### config.mk
export PLATFORM = ihp-sg13g2
export DESIGN_NAME = ides_word_align_flat
export DESIGN_NICKNAME = d
export VERILOG_FILES = /design/src/rtl/ides_word_align_if.sv /design/src/rtl/ides_word_align.sv /design/src/flat_wrapper.sv
export SDC_FILE = /design/constraint.sdc
export NUM_CORES = 1
export LEC_CHECK = 0
export BUFFER_PORTS_ARGS = -buffer_cell sg13g2_buf_1
export CAP_MARGIN = 20
export CORE_MARGIN = 22
export CORE_UTILIZATION = 50
export DETAILED_ROUTE_END_ITERATION = 10
export GPL_ROUTABILITY_DRIVEN = 0
export PLACE_DENSITY = 0.7
export SETUP_SLACK_MARGIN = 0.5
export SLEW_MARGIN = 20
export SYNTH_ARGS = -nofsm -noshare
export SYNTH_HDL_FRONTEND = slang
export SYNTH_SLANG_ARGS = --single-unit
### constraint.sdc
create_clock -name pclk -period 1.8 [get_ports pclk]
set_input_delay 0.18 -clock pclk [delete_from_list [all_inputs] [get_ports pclk]]
set_output_delay 0.18 -clock pclk [all_outputs]
set_load 0.02 [all_outputs]
### src/rtl/ides_word_align_if.sv
// ----------------------------------------------------------------------------
// ides_word_align_if
// Groups the word-aligner signals into one bundle between the link side and
// the aligner.
//   master : drives q, cal, train_en; observes the aligner outputs
//   slave  : the aligner itself
// Signals:
//   q         deserialized word from the IDES
//   cal       delay-calibration-done flag from the calibrator
//   train_en  link is sending the training word
//   bitslip   one-cycle pulse to the IDES bitslip input
//   recal_req one-cycle pulse to the calibrator's recal
//   aligned   word lock achieved
//   data_out  aligned data
//   data_vld  data_out valid
//   slip_cnt  bitslips issued since the last IDLE
//   err       sticky, retries exhausted
// ----------------------------------------------------------------------------
interface ides_word_align_if #(
  parameter int FW = 8
);
  logic [FW-1:0] q;
  logic          cal;
  logic          train_en;
  logic          bitslip;
  logic          recal_req;
  logic          aligned;
  logic [FW-1:0] data_out;
  logic          data_vld;
  logic [3:0]    slip_cnt;
  logic          err;

  modport master (
    output q, cal, train_en,
    input  bitslip, recal_req, aligned, data_out, data_vld, slip_cnt, err
  );

  modport slave (
    input  q, cal, train_en,
    output bitslip, recal_req, aligned, data_out, data_vld, slip_cnt, err
  );
endinterface

### src/rtl/ides_word_align.sv
// ----------------------------------------------------------------------------
// ides_word_align
// Word-alignment stage behind the IDES delay calibrator. After calibration it
// hunts for the training word by pulsing bitslip, forwards aligned data once
// locked, and asks the calibrator to redo the delay when every slip position
// has failed.
// Ports:
//   pclk  module clock (same as the calibrator)
//   rst   synchronous, active-high reset
//   bus   ides_word_align_if.slave (q, cal, train_en in; bitslip, recal_req,
//         aligned, data_out, data_vld, slip_cnt, err out)
//
// state      | meaning
// -----------+-----------------------------------------------------------
// IDLE       | waiting for cal, all outputs low
// CHECK      | counting consecutive q_r == TRAIN matches
// SLIP       | bitslip pulse for this cycle
// SETTLE     | let the IDES settle after a slip
// LOCKED     | aligned, forwarding data, watching for loss of lock
// FAIL       | recal_req pulse for this cycle, bump the retry count
// WAIT_DROP  | waiting for the calibrator to drop cal
// ----------------------------------------------------------------------------
module ides_word_align #(
  parameter int            FW         = 8,
  parameter logic [FW-1:0] TRAIN      = 8'hA5,
  parameter int            SETTLE_CYC = 4,
  parameter int            LOCK_CNT   = 16,
  parameter int            ERR_LIM    = 4,
  parameter int            MAX_RETRY  = 3
) (
  input logic               pclk,
  input logic               rst,
  ides_word_align_if.slave  bus
);

  localparam logic [7:0] LOCK_LAST   = 8'(LOCK_CNT - 1);
  localparam logic [7:0] SETTLE_LAST = 8'(SETTLE_CYC - 1);
  localparam logic [3:0] ERR_LAST    = 4'(ERR_LIM - 1);
  localparam logic [3:0] SLIP_LAST   = 4'(FW - 1);
  localparam logic [3:0] RETRY_MAX   = 4'(MAX_RETRY);
  // 255 cycles in WAIT_DROP with cal still high before failing again
  localparam logic [7:0] DROP_LAST   = 8'd254;

  typedef enum logic [2:0] {
    S_IDLE,
    S_CHECK,
    S_SLIP,
    S_SETTLE,
    S_LOCKED,
    S_FAIL,
    S_WAIT_DROP
  } state_t;

  state_t        r_state, w_state_nxt;
  logic [FW-1:0] r_q;
  logic [FW-1:0] r_data;
  logic [7:0]    r_match_cnt, w_match_cnt_nxt;
  logic [7:0]    r_wait_cnt,  w_wait_cnt_nxt;
  logic [3:0]    r_mis_cnt,   w_mis_cnt_nxt;
  logic [3:0]    r_slip_cnt,  w_slip_cnt_nxt;
  logic [3:0]    r_retry_cnt, w_retry_cnt_nxt;
  logic          r_err,       w_err_nxt;
  logic          r_bitslip;
  logic          r_recal;
  logic          r_aligned;

  logic          w_match;
  logic          w_force_idle;
  logic [3:0]    w_retry_inc;
  logic [3:0]    w_slip_inc;

  assign w_match      = (r_q == TRAIN);
  // losing calibration overrides everything except where cal=0 is expected
  assign w_force_idle = !bus.cal && (r_state != S_IDLE) && (r_state != S_WAIT_DROP);
  assign w_retry_inc  = (r_retry_cnt == 4'hF) ? 4'hF : r_retry_cnt + 4'd1;
  assign w_slip_inc   = (r_slip_cnt == 4'hF) ? 4'hF : r_slip_cnt + 4'd1;

  always_ff @(posedge pclk) begin
    if (rst) begin
      r_state <= S_IDLE;
    end else begin
      r_state <= w_state_nxt;
    end
  end

  always_comb begin
    w_state_nxt     = r_state;
    w_match_cnt_nxt = r_match_cnt;
    w_wait_cnt_nxt  = r_wait_cnt;
    w_mis_cnt_nxt   = r_mis_cnt;
    w_slip_cnt_nxt  = r_slip_cnt;
    w_retry_cnt_nxt = r_retry_cnt;
    w_err_nxt       = r_err;

    // the recal pulse is already out while in FAIL, so count it even if
    // cal drops in the same cycle
    if (r_state == S_LOCKED) begin
      w_retry_cnt_nxt = 4'd0;
    end
    if (r_state == S_FAIL) begin
      w_retry_cnt_nxt = w_retry_inc;
      if (w_retry_inc >= RETRY_MAX) begin
        w_err_nxt = 1'b1;
      end
    end

    if (w_force_idle) begin
      w_state_nxt     = S_IDLE;
      w_slip_cnt_nxt  = 4'd0;
      w_match_cnt_nxt = 8'd0;
      w_mis_cnt_nxt   = 4'd0;
    end else begin
      case (r_state)
        S_IDLE: begin
          w_slip_cnt_nxt  = 4'd0;
          w_match_cnt_nxt = 8'd0;
          w_mis_cnt_nxt   = 4'd0;
          if (bus.cal) begin
            w_state_nxt = S_CHECK;
          end
        end
        S_CHECK: begin
          if (w_match) begin
            if (r_match_cnt == LOCK_LAST) begin
              w_state_nxt     = S_LOCKED;
              w_match_cnt_nxt = 8'd0;
              w_mis_cnt_nxt   = 4'd0;
            end else begin
              w_match_cnt_nxt = r_match_cnt + 8'd1;
            end
          end else begin
            w_match_cnt_nxt = 8'd0;
            // every rotation has been tried; no extra slip on the last miss
            w_state_nxt = (r_slip_cnt == SLIP_LAST) ? S_FAIL : S_SLIP;
          end
        end
        S_SLIP: begin
          w_slip_cnt_nxt = w_slip_inc;
          w_wait_cnt_nxt = 8'd0;
          w_state_nxt    = S_SETTLE;
        end
        S_SETTLE: begin
          if (r_wait_cnt == SETTLE_LAST) begin
            w_state_nxt     = S_CHECK;
            w_match_cnt_nxt = 8'd0;
          end else begin
            w_wait_cnt_nxt = r_wait_cnt + 8'd1;
          end
        end
        S_LOCKED: begin
          if (bus.train_en && !w_match) begin
            if (r_mis_cnt == ERR_LAST) begin
              w_state_nxt     = S_CHECK;
              w_mis_cnt_nxt   = 4'd0;
              w_match_cnt_nxt = 8'd0;
            end else begin
              w_mis_cnt_nxt = r_mis_cnt + 4'd1;
            end
          end else begin
            w_mis_cnt_nxt = 4'd0;
          end
        end
        S_FAIL: begin
          w_state_nxt    = S_WAIT_DROP;
          w_wait_cnt_nxt = 8'd0;
        end
        S_WAIT_DROP: begin
          if (!bus.cal) begin
            w_state_nxt    = S_IDLE;
            w_slip_cnt_nxt = 4'd0;
          end else if (r_wait_cnt == DROP_LAST) begin
            w_state_nxt = S_FAIL;
          end else begin
            w_wait_cnt_nxt = r_wait_cnt + 8'd1;
          end
        end
        default: begin
          w_state_nxt = S_IDLE;
        end
      endcase
    end
  end

  // Outputs are registered from the next state so pulses are glitch-free
  // and data_out/data_vld line up on the same edge.
  always_ff @(posedge pclk) begin
    if (rst) begin
      r_q         <= '0;
      r_data      <= '0;
      r_match_cnt <= 8'd0;
      r_wait_cnt  <= 8'd0;
      r_mis_cnt   <= 4'd0;
      r_slip_cnt  <= 4'd0;
      r_retry_cnt <= 4'd0;
      r_err       <= 1'b0;
      r_bitslip   <= 1'b0;
      r_recal     <= 1'b0;
      r_aligned   <= 1'b0;
    end else begin
      r_q         <= bus.q;
      r_data      <= (w_state_nxt == S_LOCKED) ? r_q : '0;
      r_match_cnt <= w_match_cnt_nxt;
      r_wait_cnt  <= w_wait_cnt_nxt;
      r_mis_cnt   <= w_mis_cnt_nxt;
      r_slip_cnt  <= w_slip_cnt_nxt;
      r_retry_cnt <= w_retry_cnt_nxt;
      r_err       <= w_err_nxt;
      r_bitslip   <= (w_state_nxt == S_SLIP);
      r_recal     <= (w_state_nxt == S_FAIL);
      r_aligned   <= (w_state_nxt == S_LOCKED);
    end
  end

  assign bus.bitslip   = r_bitslip;
  assign bus.recal_req = r_recal;
  assign bus.aligned   = r_aligned;
  assign bus.data_vld  = r_aligned;
  assign bus.data_out  = r_data;
  assign bus.slip_cnt  = r_slip_cnt;
  assign bus.err       = r_err;

endmodule
### src/flat_wrapper.sv
// flat-port wrapper written by rule: the top's interface ports become plain ports
module ides_word_align_flat 
#(
  parameter int            FW         = 8,
  parameter logic [FW-1:0] TRAIN      = 8'hA5,
  parameter int            SETTLE_CYC = 4,
  parameter int            LOCK_CNT   = 16,
  parameter int            ERR_LIM    = 4,
  parameter int            MAX_RETRY  = 3
)
  (pclk, rst, bus_q, bus_cal, bus_train_en, bus_bitslip, bus_recal_req, bus_aligned, bus_data_out, bus_data_vld, bus_slip_cnt, bus_err);
  ides_word_align_if #(.FW(FW)) bus_i ();
  input logic pclk;
  input logic rst;
  input wire logic [$bits(bus_i.q)-1:0] bus_q;
  input wire logic [$bits(bus_i.cal)-1:0] bus_cal;
  input wire logic [$bits(bus_i.train_en)-1:0] bus_train_en;
  output wire logic [$bits(bus_i.bitslip)-1:0] bus_bitslip;
  output wire logic [$bits(bus_i.recal_req)-1:0] bus_recal_req;
  output wire logic [$bits(bus_i.aligned)-1:0] bus_aligned;
  output wire logic [$bits(bus_i.data_out)-1:0] bus_data_out;
  output wire logic [$bits(bus_i.data_vld)-1:0] bus_data_vld;
  output wire logic [$bits(bus_i.slip_cnt)-1:0] bus_slip_cnt;
  output wire logic [$bits(bus_i.err)-1:0] bus_err;
  assign bus_i.q = bus_q;
  assign bus_i.cal = bus_cal;
  assign bus_i.train_en = bus_train_en;
  assign bus_bitslip = bus_i.bitslip;
  assign bus_recal_req = bus_i.recal_req;
  assign bus_aligned = bus_i.aligned;
  assign bus_data_out = bus_i.data_out;
  assign bus_data_vld = bus_i.data_vld;
  assign bus_slip_cnt = bus_i.slip_cnt;
  assign bus_err = bus_i.err;
  ides_word_align #(.FW(FW), .TRAIN(TRAIN), .SETTLE_CYC(SETTLE_CYC), .LOCK_CNT(LOCK_CNT), .ERR_LIM(ERR_LIM), .MAX_RETRY(MAX_RETRY)) u_core (.pclk(pclk), .rst(rst), .bus(bus_i));
endmodule
==> out/qor.yml, run 1 <==
yosysUniqueCellTypes: 31
relSlewSlack_pct: 90.4
nets: 454
total_power_uw: 2230
die-area_mm2: 0.0210
wl_metal4_um: 588
synth_ff_type: "dfrbpq_1"
drive_gt1_share_pct: 14.8
finClkSkew_ns: 0.00541
core-area_mm2: 0.00986
maxCapViolations: 0
highest_layer: "Metal4"
dr_wl_metal3_um: 4320
cts.sinks: 51
worst_pin_slew_ns: 0.242
vdd_ir_drop_max_uv: 3210
dpl_cell_area_mm2: 0.00565
switching_share_pct: 17.4
cts-root-buf: "buf_4"
power_density_mw_per_mm2: 353
die_w_um: 145
vias: 2613
end_kind: "register"
clk_path_buf_depth: 2
yosysMostFrequentCell: "dfrbpq_1"
netlist_top_cells_area: "dfrbpq_1, a21oi_1, nor4_2"
ys_warn_count: 1
port_buffers: 28
grt_overflow: 0
crit_start: "u_core.r_match_cnt[0]"
area_delta_synth_final_pct: 23.9
worst-r2r-setup-slack_ns: 0.47
synth_top_area_share_pct: 49.1
wl_per_cell_um: 21.6
worstSetupStartpointType: "register"
ys_ff_latch: 51
fin_crit_sh_pct: 74.0
grt_antenna_before_repair: 0
setup_violations: 0
firstDrtPassIters: 4
cts_buffers: 9
hold_viol: 0
crit_path_end: "u_core.bus.bitslip"
ant_nets: 0
max_freq_ghz: 0.750
synth_common_cells: "dfrbpq_1, a21oi_1, nand2_1, nor2_1, inv_1"
worstReg2RegEnd: "u_core.bus.bitslip"
fin_area_mm2: 0.00631
rows: 26
n_antenna_cell: 0
power_leakage_uw: 0.242
grt_max_degree: 9
maxSlewViolCount: 0
r2r_cells: 7
drc: 0
pwr-share-clk_pct: 19.5
netSwitchingPower_uw: 388
syn_inst: 311
htreeDepth: 3
num_tap_cells: 0
worstSkewPairLatency_ns: 0.24
synth.largest_area_cell: "dfrbpq_1"
first_iter_violations: 181
timing.final.ws_setup_ns: 0.467
cts_tree: "done"
via_per_inst: 5.87
start_util_pct: 51.6
internal_power_uw: 1840
dp_slack_ns: 0.305
cp.arrival_ns: 1.43
die_h_um: 145
grtUsageTotal_pct: 6.02
crit_fanout: 7
wl_metal2_um: 4720
cp.required_ns: 1.89
seqPwrFrac_pct: 70.5
yosysSeqAreaShare_pct: 49.1
first_global_vias: 2586
fin_setup_tns_ns: 0
pin_count: 29
comb_power_share_pct: 10.0
rsz0062_at_grt: "yes"
dp_hpwl_um: 6980
synth.avg_cell_area_um2: 16.4
grt_pass1_wl_um: 14800
r2r-start: "u_core.r_match_cnt[0]"
path_class: "reg2reg"
syn_area_mm2: 0.00509
outcome: "complete, no violations"
fin_crit_ns: 1.33
wl_um: 9630
path_clk_slew_ns: 0.05
min_path_type: "in2reg"
fanout_violations: 0
## stage by stage
stage | util, % | hold WS [ns] | cells
2_1_floorplan | - | 0.259 | 361
3_3_place_gp | 57.3 | 0.277 | 393
3_5_place_dp | 57.3 | 0.279 | 393
4_1_cts | 60.6 | 0.0761 | 420
5_1_grt | 63.9 | 0.0581 | 445
6_report | 63.9 | 0.0871 | 445
## cell usage in the layout, fill, tap and decap left out, types with 11 or more instances in the layout
cell | netlist | final
a21oi_1 | 27 | 27
buf_1 | 14 | 70
buf_4 | 0 | 16
dfrbpq_1 | 51 | 40
dfrbpq_2 | 0 | 11
inv_1 | 21 | 25
nand2_1 | 23 | 22
nand3_1 | 12 | 12
nor2_1 | 23 | 21
nor2b_1 | 15 | 14
nor3_1 | 12 | 11
nor4_2 | 10 | 13
o21ai_1 | 20 | 20
tiehi | 1 | 51
## worst max-delay path: stages, from the launching register on
cell	delay, ns
dfrbpq_1	0.26
and4_2	0.24
nand4_1	0.16
nand3b_1	0.11
nand3_1	0.10
buf_4	0.10
buf_1	0.08
nor4_2	0.15
## layout make-up
class,count,area (um^2)
clock buffer,9,131
clock inverter,5,27.2
fill,537,3550
inverter,21,116
multi-input combinational,222,2390
sequential,51,2520
tie,51,370
timing repair buffer,86,749
## power groups by stage
stage | clock [uW] | sequential [uW] | combinational, uW
finish | 434 | 1570 | 223
global route | 486 | 1570 | 245
CTS | 451 | 1570 | 185
detailed placement | 0 | 1590 | 171
global placement | 0 | 1590 | 169
floorplan | 0 | 1590 | 132
## per-layer routing
layer   up-vias  global-route usage (%)
Metal5        -                       0
Metal2     1161                    14.3
Metal3       91                    9.97
Metal4        0                   0.350
Metal1     1361                       -
## cells by family (layout without fill, tap and decap cells)
logic type      count (synthesis)  count (layout)  share of synthesized area, %
xor+xnor                        4               4                          1.14
mux                             1               1                         0.357
flops                          51              51                          49.1
simple gates                  150             150                          30.6
other cells                     1              51                         0.143
compound gates                 67              67                          13.5
buf+inv                        37             121                          5.17
## state kept, by name, summed over array words and instances, names as in the netlist, 3 cells and up
name / cells
u_core.r_state: 3
u_core.bus.slip_cnt: 4
u_core.r_retry_cnt: 4
u_core.r_q: 8
u_core.bus.data_out: 8
u_core.r_mis_cnt: 4
u_core.r_match_cnt: 8
u_core.r_wait_cnt: 8
## worst min path at each step
stage	start	end	slack, ns	cells past startpoint
2_1_floorplan	u_core.r_match_cnt[6]	u_core.r_match_cnt[6]	0.26	1
3_3_place_gp	u_core.bus.err	u_core.bus.err	0.28	2
3_5_place_dp	u_core.bus.err	u_core.bus.err	0.28	2
4_1_cts	bus_q[3]	u_core.r_q[3]	0.08	2
5_1_grt	bus_q[3]	u_core.r_q[3]	0.06	2
6_report	bus_q[3]	u_core.r_q[3]	0.09	2
## timing repair
item                                   CTS  global route
setup endpoints to repair               23            26
endpoints found under the hold margin    0             0
hold buffers                             0             0
resized for setup                       20            30
pin swaps                                6            21
setup buffers                           13            25
No activity file was read; power rests on OpenSTA's default activity.
==> inputs of run 2 (changes only) <==
- PLACE_DENSITY: 0.7 -> 0.73
- clock period: 1.8 -> 1.2 ns (I/O delays scaled with it)
==> run 2 against run 1 <==
First-iteration DRC count increased by 34%. Clock power up 58%. Final area grew 16%. The run now ends with setup timing unresolved. Power increased by 57%. Largest power group unchanged. Fmax grew 6.2%. Combinational power is 110% higher. Non-clock buffer count up 59. Clock skew up 0.0066 ns. Count of clock-buffer cells in the layout grew 2. Global-route usage is 1.1 points higher. Worst setup slack lost 0.52 ns.
==> out/qor.yml, run 2 (synthesis gave the netlist of run 1 again) <==
outcome: "complete, but fails checks"
fin_area_mm2: 0.00734  # +16%
grt_busiest_layer: "Metal2"
first_iter_violations: 242  # +34%
die_h_um: 145  # unchanged
die-area_mm2: 0.0210  # unchanged
crit_buf_inv: 2  # unchanged
failed_checks: "setup timing"
maxSlewViolCount: 0  # unchanged
fin_crit_ns: 1.25  # -0.0780 ns
start_util_pct: 51.6  # unchanged
crit_slowest_cell: "or4_1"
dpl_cell_area_mm2: 0.00623  # +10%
cp_top_family: "simple AND/OR/NAND/NOR gates"
cts_buffers: 9  # unchanged
worstSetupStartpointType: "register"
nets: 513  # +13%
wl_um: 11400  # +18%
first_global_vias: 2915  # +13%
die_w_um: 145  # unchanged
vias: 2911  # +11%
seq_area_mm2: 0.00254  # +1.0%
ant_nets: 0  # unchanged
cts_tree: "done"
rows: 26  # unchanged
power_leakage_uw: 0.210  # -13%
cp_common_cell: "or4_1"
path_cells: "or4_1 -> o21ai_1 -> or4_1 -> nand3_1 -> buf_4 -> buf_16 -> nor4_2"
mostFrequentLayoutCells: "buf_1, tiehi, dfrbpq_1"
path_clk_slew_ns: 0.05  # about the same
core-area_mm2: 0.00986  # unchanged
worstSkewPairLatency_ns: 0.24  # about the same
htreeDepth: 3  # unchanged
grtUsagemetal2_pct: 18.7  # +4.4 points
wl_per_cell_um: 22.5  # +4.2%
power_density_mw_per_mm2: 478  # +35%
end_kind: "register"
area_delta_synth_final_pct: 44.2
cts-root-buf: "buf_4"
metal4_usage_pct: 0.328  # -0.022 points
timing.final.ws_setup_ns: -0.0548  # -0.522 ns
num_tap_cells: 0  # unchanged
multiInputGateArea_mm2: 0.00255  # +6.5%
firstDrtPassIters: 4  # unchanged
cp.required_ns: 1.29  # -0.60 ns
worst_pin_slew_ns: 0.238  # -0.00427 ns
cp.arrival_ns: 1.35  # -0.08 ns
critPathMaxStageDelay_ns: 0.23  # -0.03 ns
cts.sinks: 51  # unchanged
drive_gt1_share_pct: 27.1  # +12 points
total_power_uw: 3510  # +57%
grtUsageTotal_pct: 7.08  # +1.1 points
grt_max_degree: 9  # unchanged
fillers: 424  # -21%
rsz0062_at_grt: "yes"
pin_count: 29  # unchanged
hold_viol: 0  # unchanged
maxCapViolations: 0  # unchanged
fin_crit_sh_pct: 105  # +31 points
finClkSkew_ns: 0.0120  # +0.00656 ns
vdd_ir_drop_max_uv: 7770  # +140%
path_class: "reg2reg"
fanout_violations: 0  # unchanged
port_buffers: 28  # unchanged
n_antenna_cell: 0  # unchanged
dp_hpwl_um: 7780  # +11%
drc: 0  # unchanged
setup_violations: 18  # +18
dp_slack_ns: -0.0616  # -0.367 ns
grt_use_metal3_pct: 10.4  # +0.40 points
grt_antenna_before_repair: 0  # unchanged
final_common_cell: "buf_1"
min_path_type: "in2reg"
final_util_pct: 74.4  # +10 points
crit_fanout: 8  # +1
grt_overflow: 0  # unchanged
max_freq_ghz: 0.797  # +6.2%
grt_pass1_wl_um: 17400  # +18%
relSlewSlack_pct: 90.5  # +0.17 points
clk_path_buf_depth: 2  # unchanged
via_per_inst: 5.75  # -2.0%
==> run 2: cell type report <==
type | count | share of cell area (%)
Tie cell | 51 | 5.04
Sequential cell | 51 | 34.7
Multi-Input combinational cell | 222 | 34.7
Timing Repair Buffer | 145 | 21.6
Clock inverter | 5 | 0.371
Clock buffer | 11 | 1.98
Inverter | 21 | 1.58
==> run 2: power by group <==
part	internal, uW	total (uW)	switching (uW)
sequential	2340	2360	16.6
clock	308	686	378
combinational	217	465	249
==> run 2: repair_timing <==
item	4_1_cts	5_1_grt
gates resized for setup	61	48
setup endpoints to repair	48	51
pin swaps	34	29
setup buffers	26	14
hold buffers	0	1
hold endpoints to repair	0	1
==> run 2: final timing paths <==
kind,from,end,slack (ns),cells after the start
worst min register to register,u_core.bus.err,u_core.bus.err,0.32,2
worst max-delay path,u_core.r_q[1],u_core.bus.data_out[6],-0.05,7
worst max register to register,u_core.r_q[1],u_core.bus.data_out[6],-0.05,7
worst min-delay path,bus_q[7],u_core.r_q[7],0.03,2
==> run 2: worst reg2reg max path, stage by stage (launching register included) <==
cell and delay (ns):
dfrbpq_2 0.20, or4_1 0.23, o21ai_1 0.16, or4_1 0.14, nand3_1 0.08, buf_4 0.11, buf_16 0.08, nor4_2 0.11
==> run 2: per-stage QoR <==
step	instances	setup TNS, ns	hold WS [ns]
floorplan	361	-1.02	0.210
global placement	449	-0.168	0.268
finish	506	-0.559	0.0324
global route	506	-2.63	0.00502
CTS	491	-0.522	0.0202
detailed placement	449	-0.602	0.270
==> run 2: per-layer routing <==
| metal | wire [um] | part of all wire (%) | vias up |
|---|---|---|---|
| Metal1 | - | - | 1493 |
| Metal2 | 6150 | 54 | 1326 |
| Metal3 | 4780 | 42 | 92 |
| Metal4 | 481 | 4.2 | 0 |
| Metal5 | 0 | 0 | - |
==> inputs of run 3 (changes only) <==
- SKIP_CTS_REPAIR_TIMING: unset -> 1
==> run 3 against run 2 <==
The flow still finishes with violations (setup timing). Via count is 2.4% lower. Routed wire length decreased by 4.5%. Die area stayed put. Final area is 3.9% lower. Worst hold slack better by 0.0047 ns. Cell count shrank 2.4%. Fmax decreased by 1.9%. Register-to-register slack lost 0.02 ns. First-iteration DRC count decreased by 16%. Global-route usage decreased by 0.61 points. Count of clock-buffer cells in the layout unchanged.
==> out/qor.yml, run 3 (synthesis gave the netlist of run 1 again) <==
min_path_type: "in2reg"
fanout_violations: 0  # unchanged
grt_max_degree: 9  # unchanged
pin_count: 29  # unchanged
grt_use_metal3_pct: 10.1  # -0.28 points
finClkSkew_ns: 0.0110  # -0.000978 ns
vdd_ir_drop_max_uv: 8500  # +9.3%
core-area_mm2: 0.00986  # unchanged
crit_fanout: 5  # -3
firstDrtPassIters: 4  # unchanged
maxCapViolations: 0  # unchanged
dp_hpwl_um: 7780  # unchanged
num_tap_cells: 0  # unchanged
grt_antenna_before_repair: 0  # unchanged
total_power_uw: 3450  # -1.6%
die_w_um: 145  # unchanged
wl_per_cell_um: 22.0  # -2.2%
rows: 26  # unchanged
clk_path_buf_depth: 2  # unchanged
cts.sinks: 51  # unchanged
first_global_vias: 2745  # -5.8%
power_leakage_uw: 0.217  # +3.4%
path_cells: "or4_1 -> o21ai_1 -> o21ai_1 -> a21o_2 -> buf_8 -> buf_1 -> nor3_2"
n_antenna_cell: 0  # unchanged
worstSetupStartpointType: "register"
cp_common_cell: "o21ai_1"
grt_overflow: 0  # unchanged
fin_crit_sh_pct: 107  # +2.1 points
cp.required_ns: 1.30  # about the same
cts_buffers: 9  # unchanged
start_util_pct: 51.6  # unchanged
cts_tree: "done"
nets: 501  # -2.3%
setup_violations: 23  # +5
port_buffers: 28  # unchanged
power_density_mw_per_mm2: 489  # +2.4%
vias: 2842  # -2.4%
final_common_cell: "buf_1"
relSlewSlack_pct: 91.5  # +1.0 points
first_iter_violations: 203  # -16%
cp.arrival_ns: 1.38  # +0.03 ns
metal4_usage_pct: 0  # -0.33 points
dpl.cell_count: 449  # unchanged
grt_busiest_layer: "Metal2"
path_clk_slew_ns: 0.05  # about the same
crit_slowest_cell: "or4_1"
htreeDepth: 3  # unchanged
mostFrequentLayoutCells: "buf_1, tiehi, dfrbpq_1"
grt_pass1_wl_um: 15900  # -8.4%
timing.final.ws_setup_ns: -0.0797  # -0.0249 ns
crit_buf_inv: 2  # unchanged
worstSkewPairLatency_ns: 0.23  # about the same
fin_cells: 494  # -2.4%
grtUsageTotal_pct: 6.48  # -0.61 points
via_per_inst: 5.75  # about the same
maxSlewViolCount: 0  # unchanged
drc: 0  # unchanged
path_class: "reg2reg"
grtUsagemetal2_pct: 16.6  # -2.1 points
failed_checks: "setup timing"
hold_viol: 0  # unchanged
rsz0062_at_grt: "yes"
outcome: "complete, but fails checks"
end_kind: "register"
die-area_mm2: 0.0210  # unchanged
ant_nets: 0  # unchanged
die_h_um: 145  # unchanged
wl_um: 10900  # -4.5%
cp_top_family: "compound AO/OA/AOI/OAI gates"
worst_pin_slew_ns: 0.212  # -0.0256 ns
critPathMaxStageDelay_ns: 0.23  # about the same
cts-root-buf: "buf_4"
area_delta_synth_final_pct: 38.6
drive_gt1_share_pct: 24.7  # -2.4 points
max_freq_ghz: 0.781  # -1.9%
fin_crit_ns: 1.28  # +0.0249 ns
-- run 3: report_power, final --
group	internal [uW]	switching, uW	total [uW]
registers	2340	18.1	2360
logic	182	234	416
clock network	308	372	680
-- run 3: metrics by stage --
step                hold WS (ns)  TNS [ns]  area, um^2  util [%]  setup WS, ns
finish                    0.0370     -1.07        7050      71.5       -0.0797
global route             0.00221     -3.08        7050      71.5        -0.163
floorplan                  0.210     -1.02        5660         -        -0.119
CTS                       0.0203     -1.06        6400      64.9       -0.0787
global placement           0.268    -0.168        6230      63.2       -0.0219
detailed placement         0.270    -0.602        6230      63.2       -0.0616
-- run 3: layout make-up --
| class | count | area, um^2 |
|---|---|---|
| Multi-Input combinational cell | 222 | 2520 |
| Sequential cell | 51 | 2540 |
| Tie cell | 51 | 370 |
| Inverter | 21 | 116 |
| Fill cell | 456 | 2810 |
| Timing Repair Buffer | 133 | 1340 |
| Clock buffer | 11 | 145 |
| Clock inverter | 5 | 27.2 |
-- run 3: path summary, 6_finish.rpt --
check	slack, ns	endpoint	depth (start not counted)	start
setup / recovery	-0.08	u_core.bus.aligned	7	u_core.r_q[6]
hold / removal	0.04	u_core.r_q[7]	2	bus_q[7]
setup reg to reg	-0.08	u_core.bus.aligned	7	u_core.r_q[6]
hold reg to reg	0.30	u_core.bus.err	2	u_core.bus.err
-- run 3: layer usage --
layer | part of all wire, % | routed length [um]
Metal3 | 42 | 4550
Metal5 | 0.073 | 8
Metal4 | 6.6 | 724
Metal2 | 51 | 5610
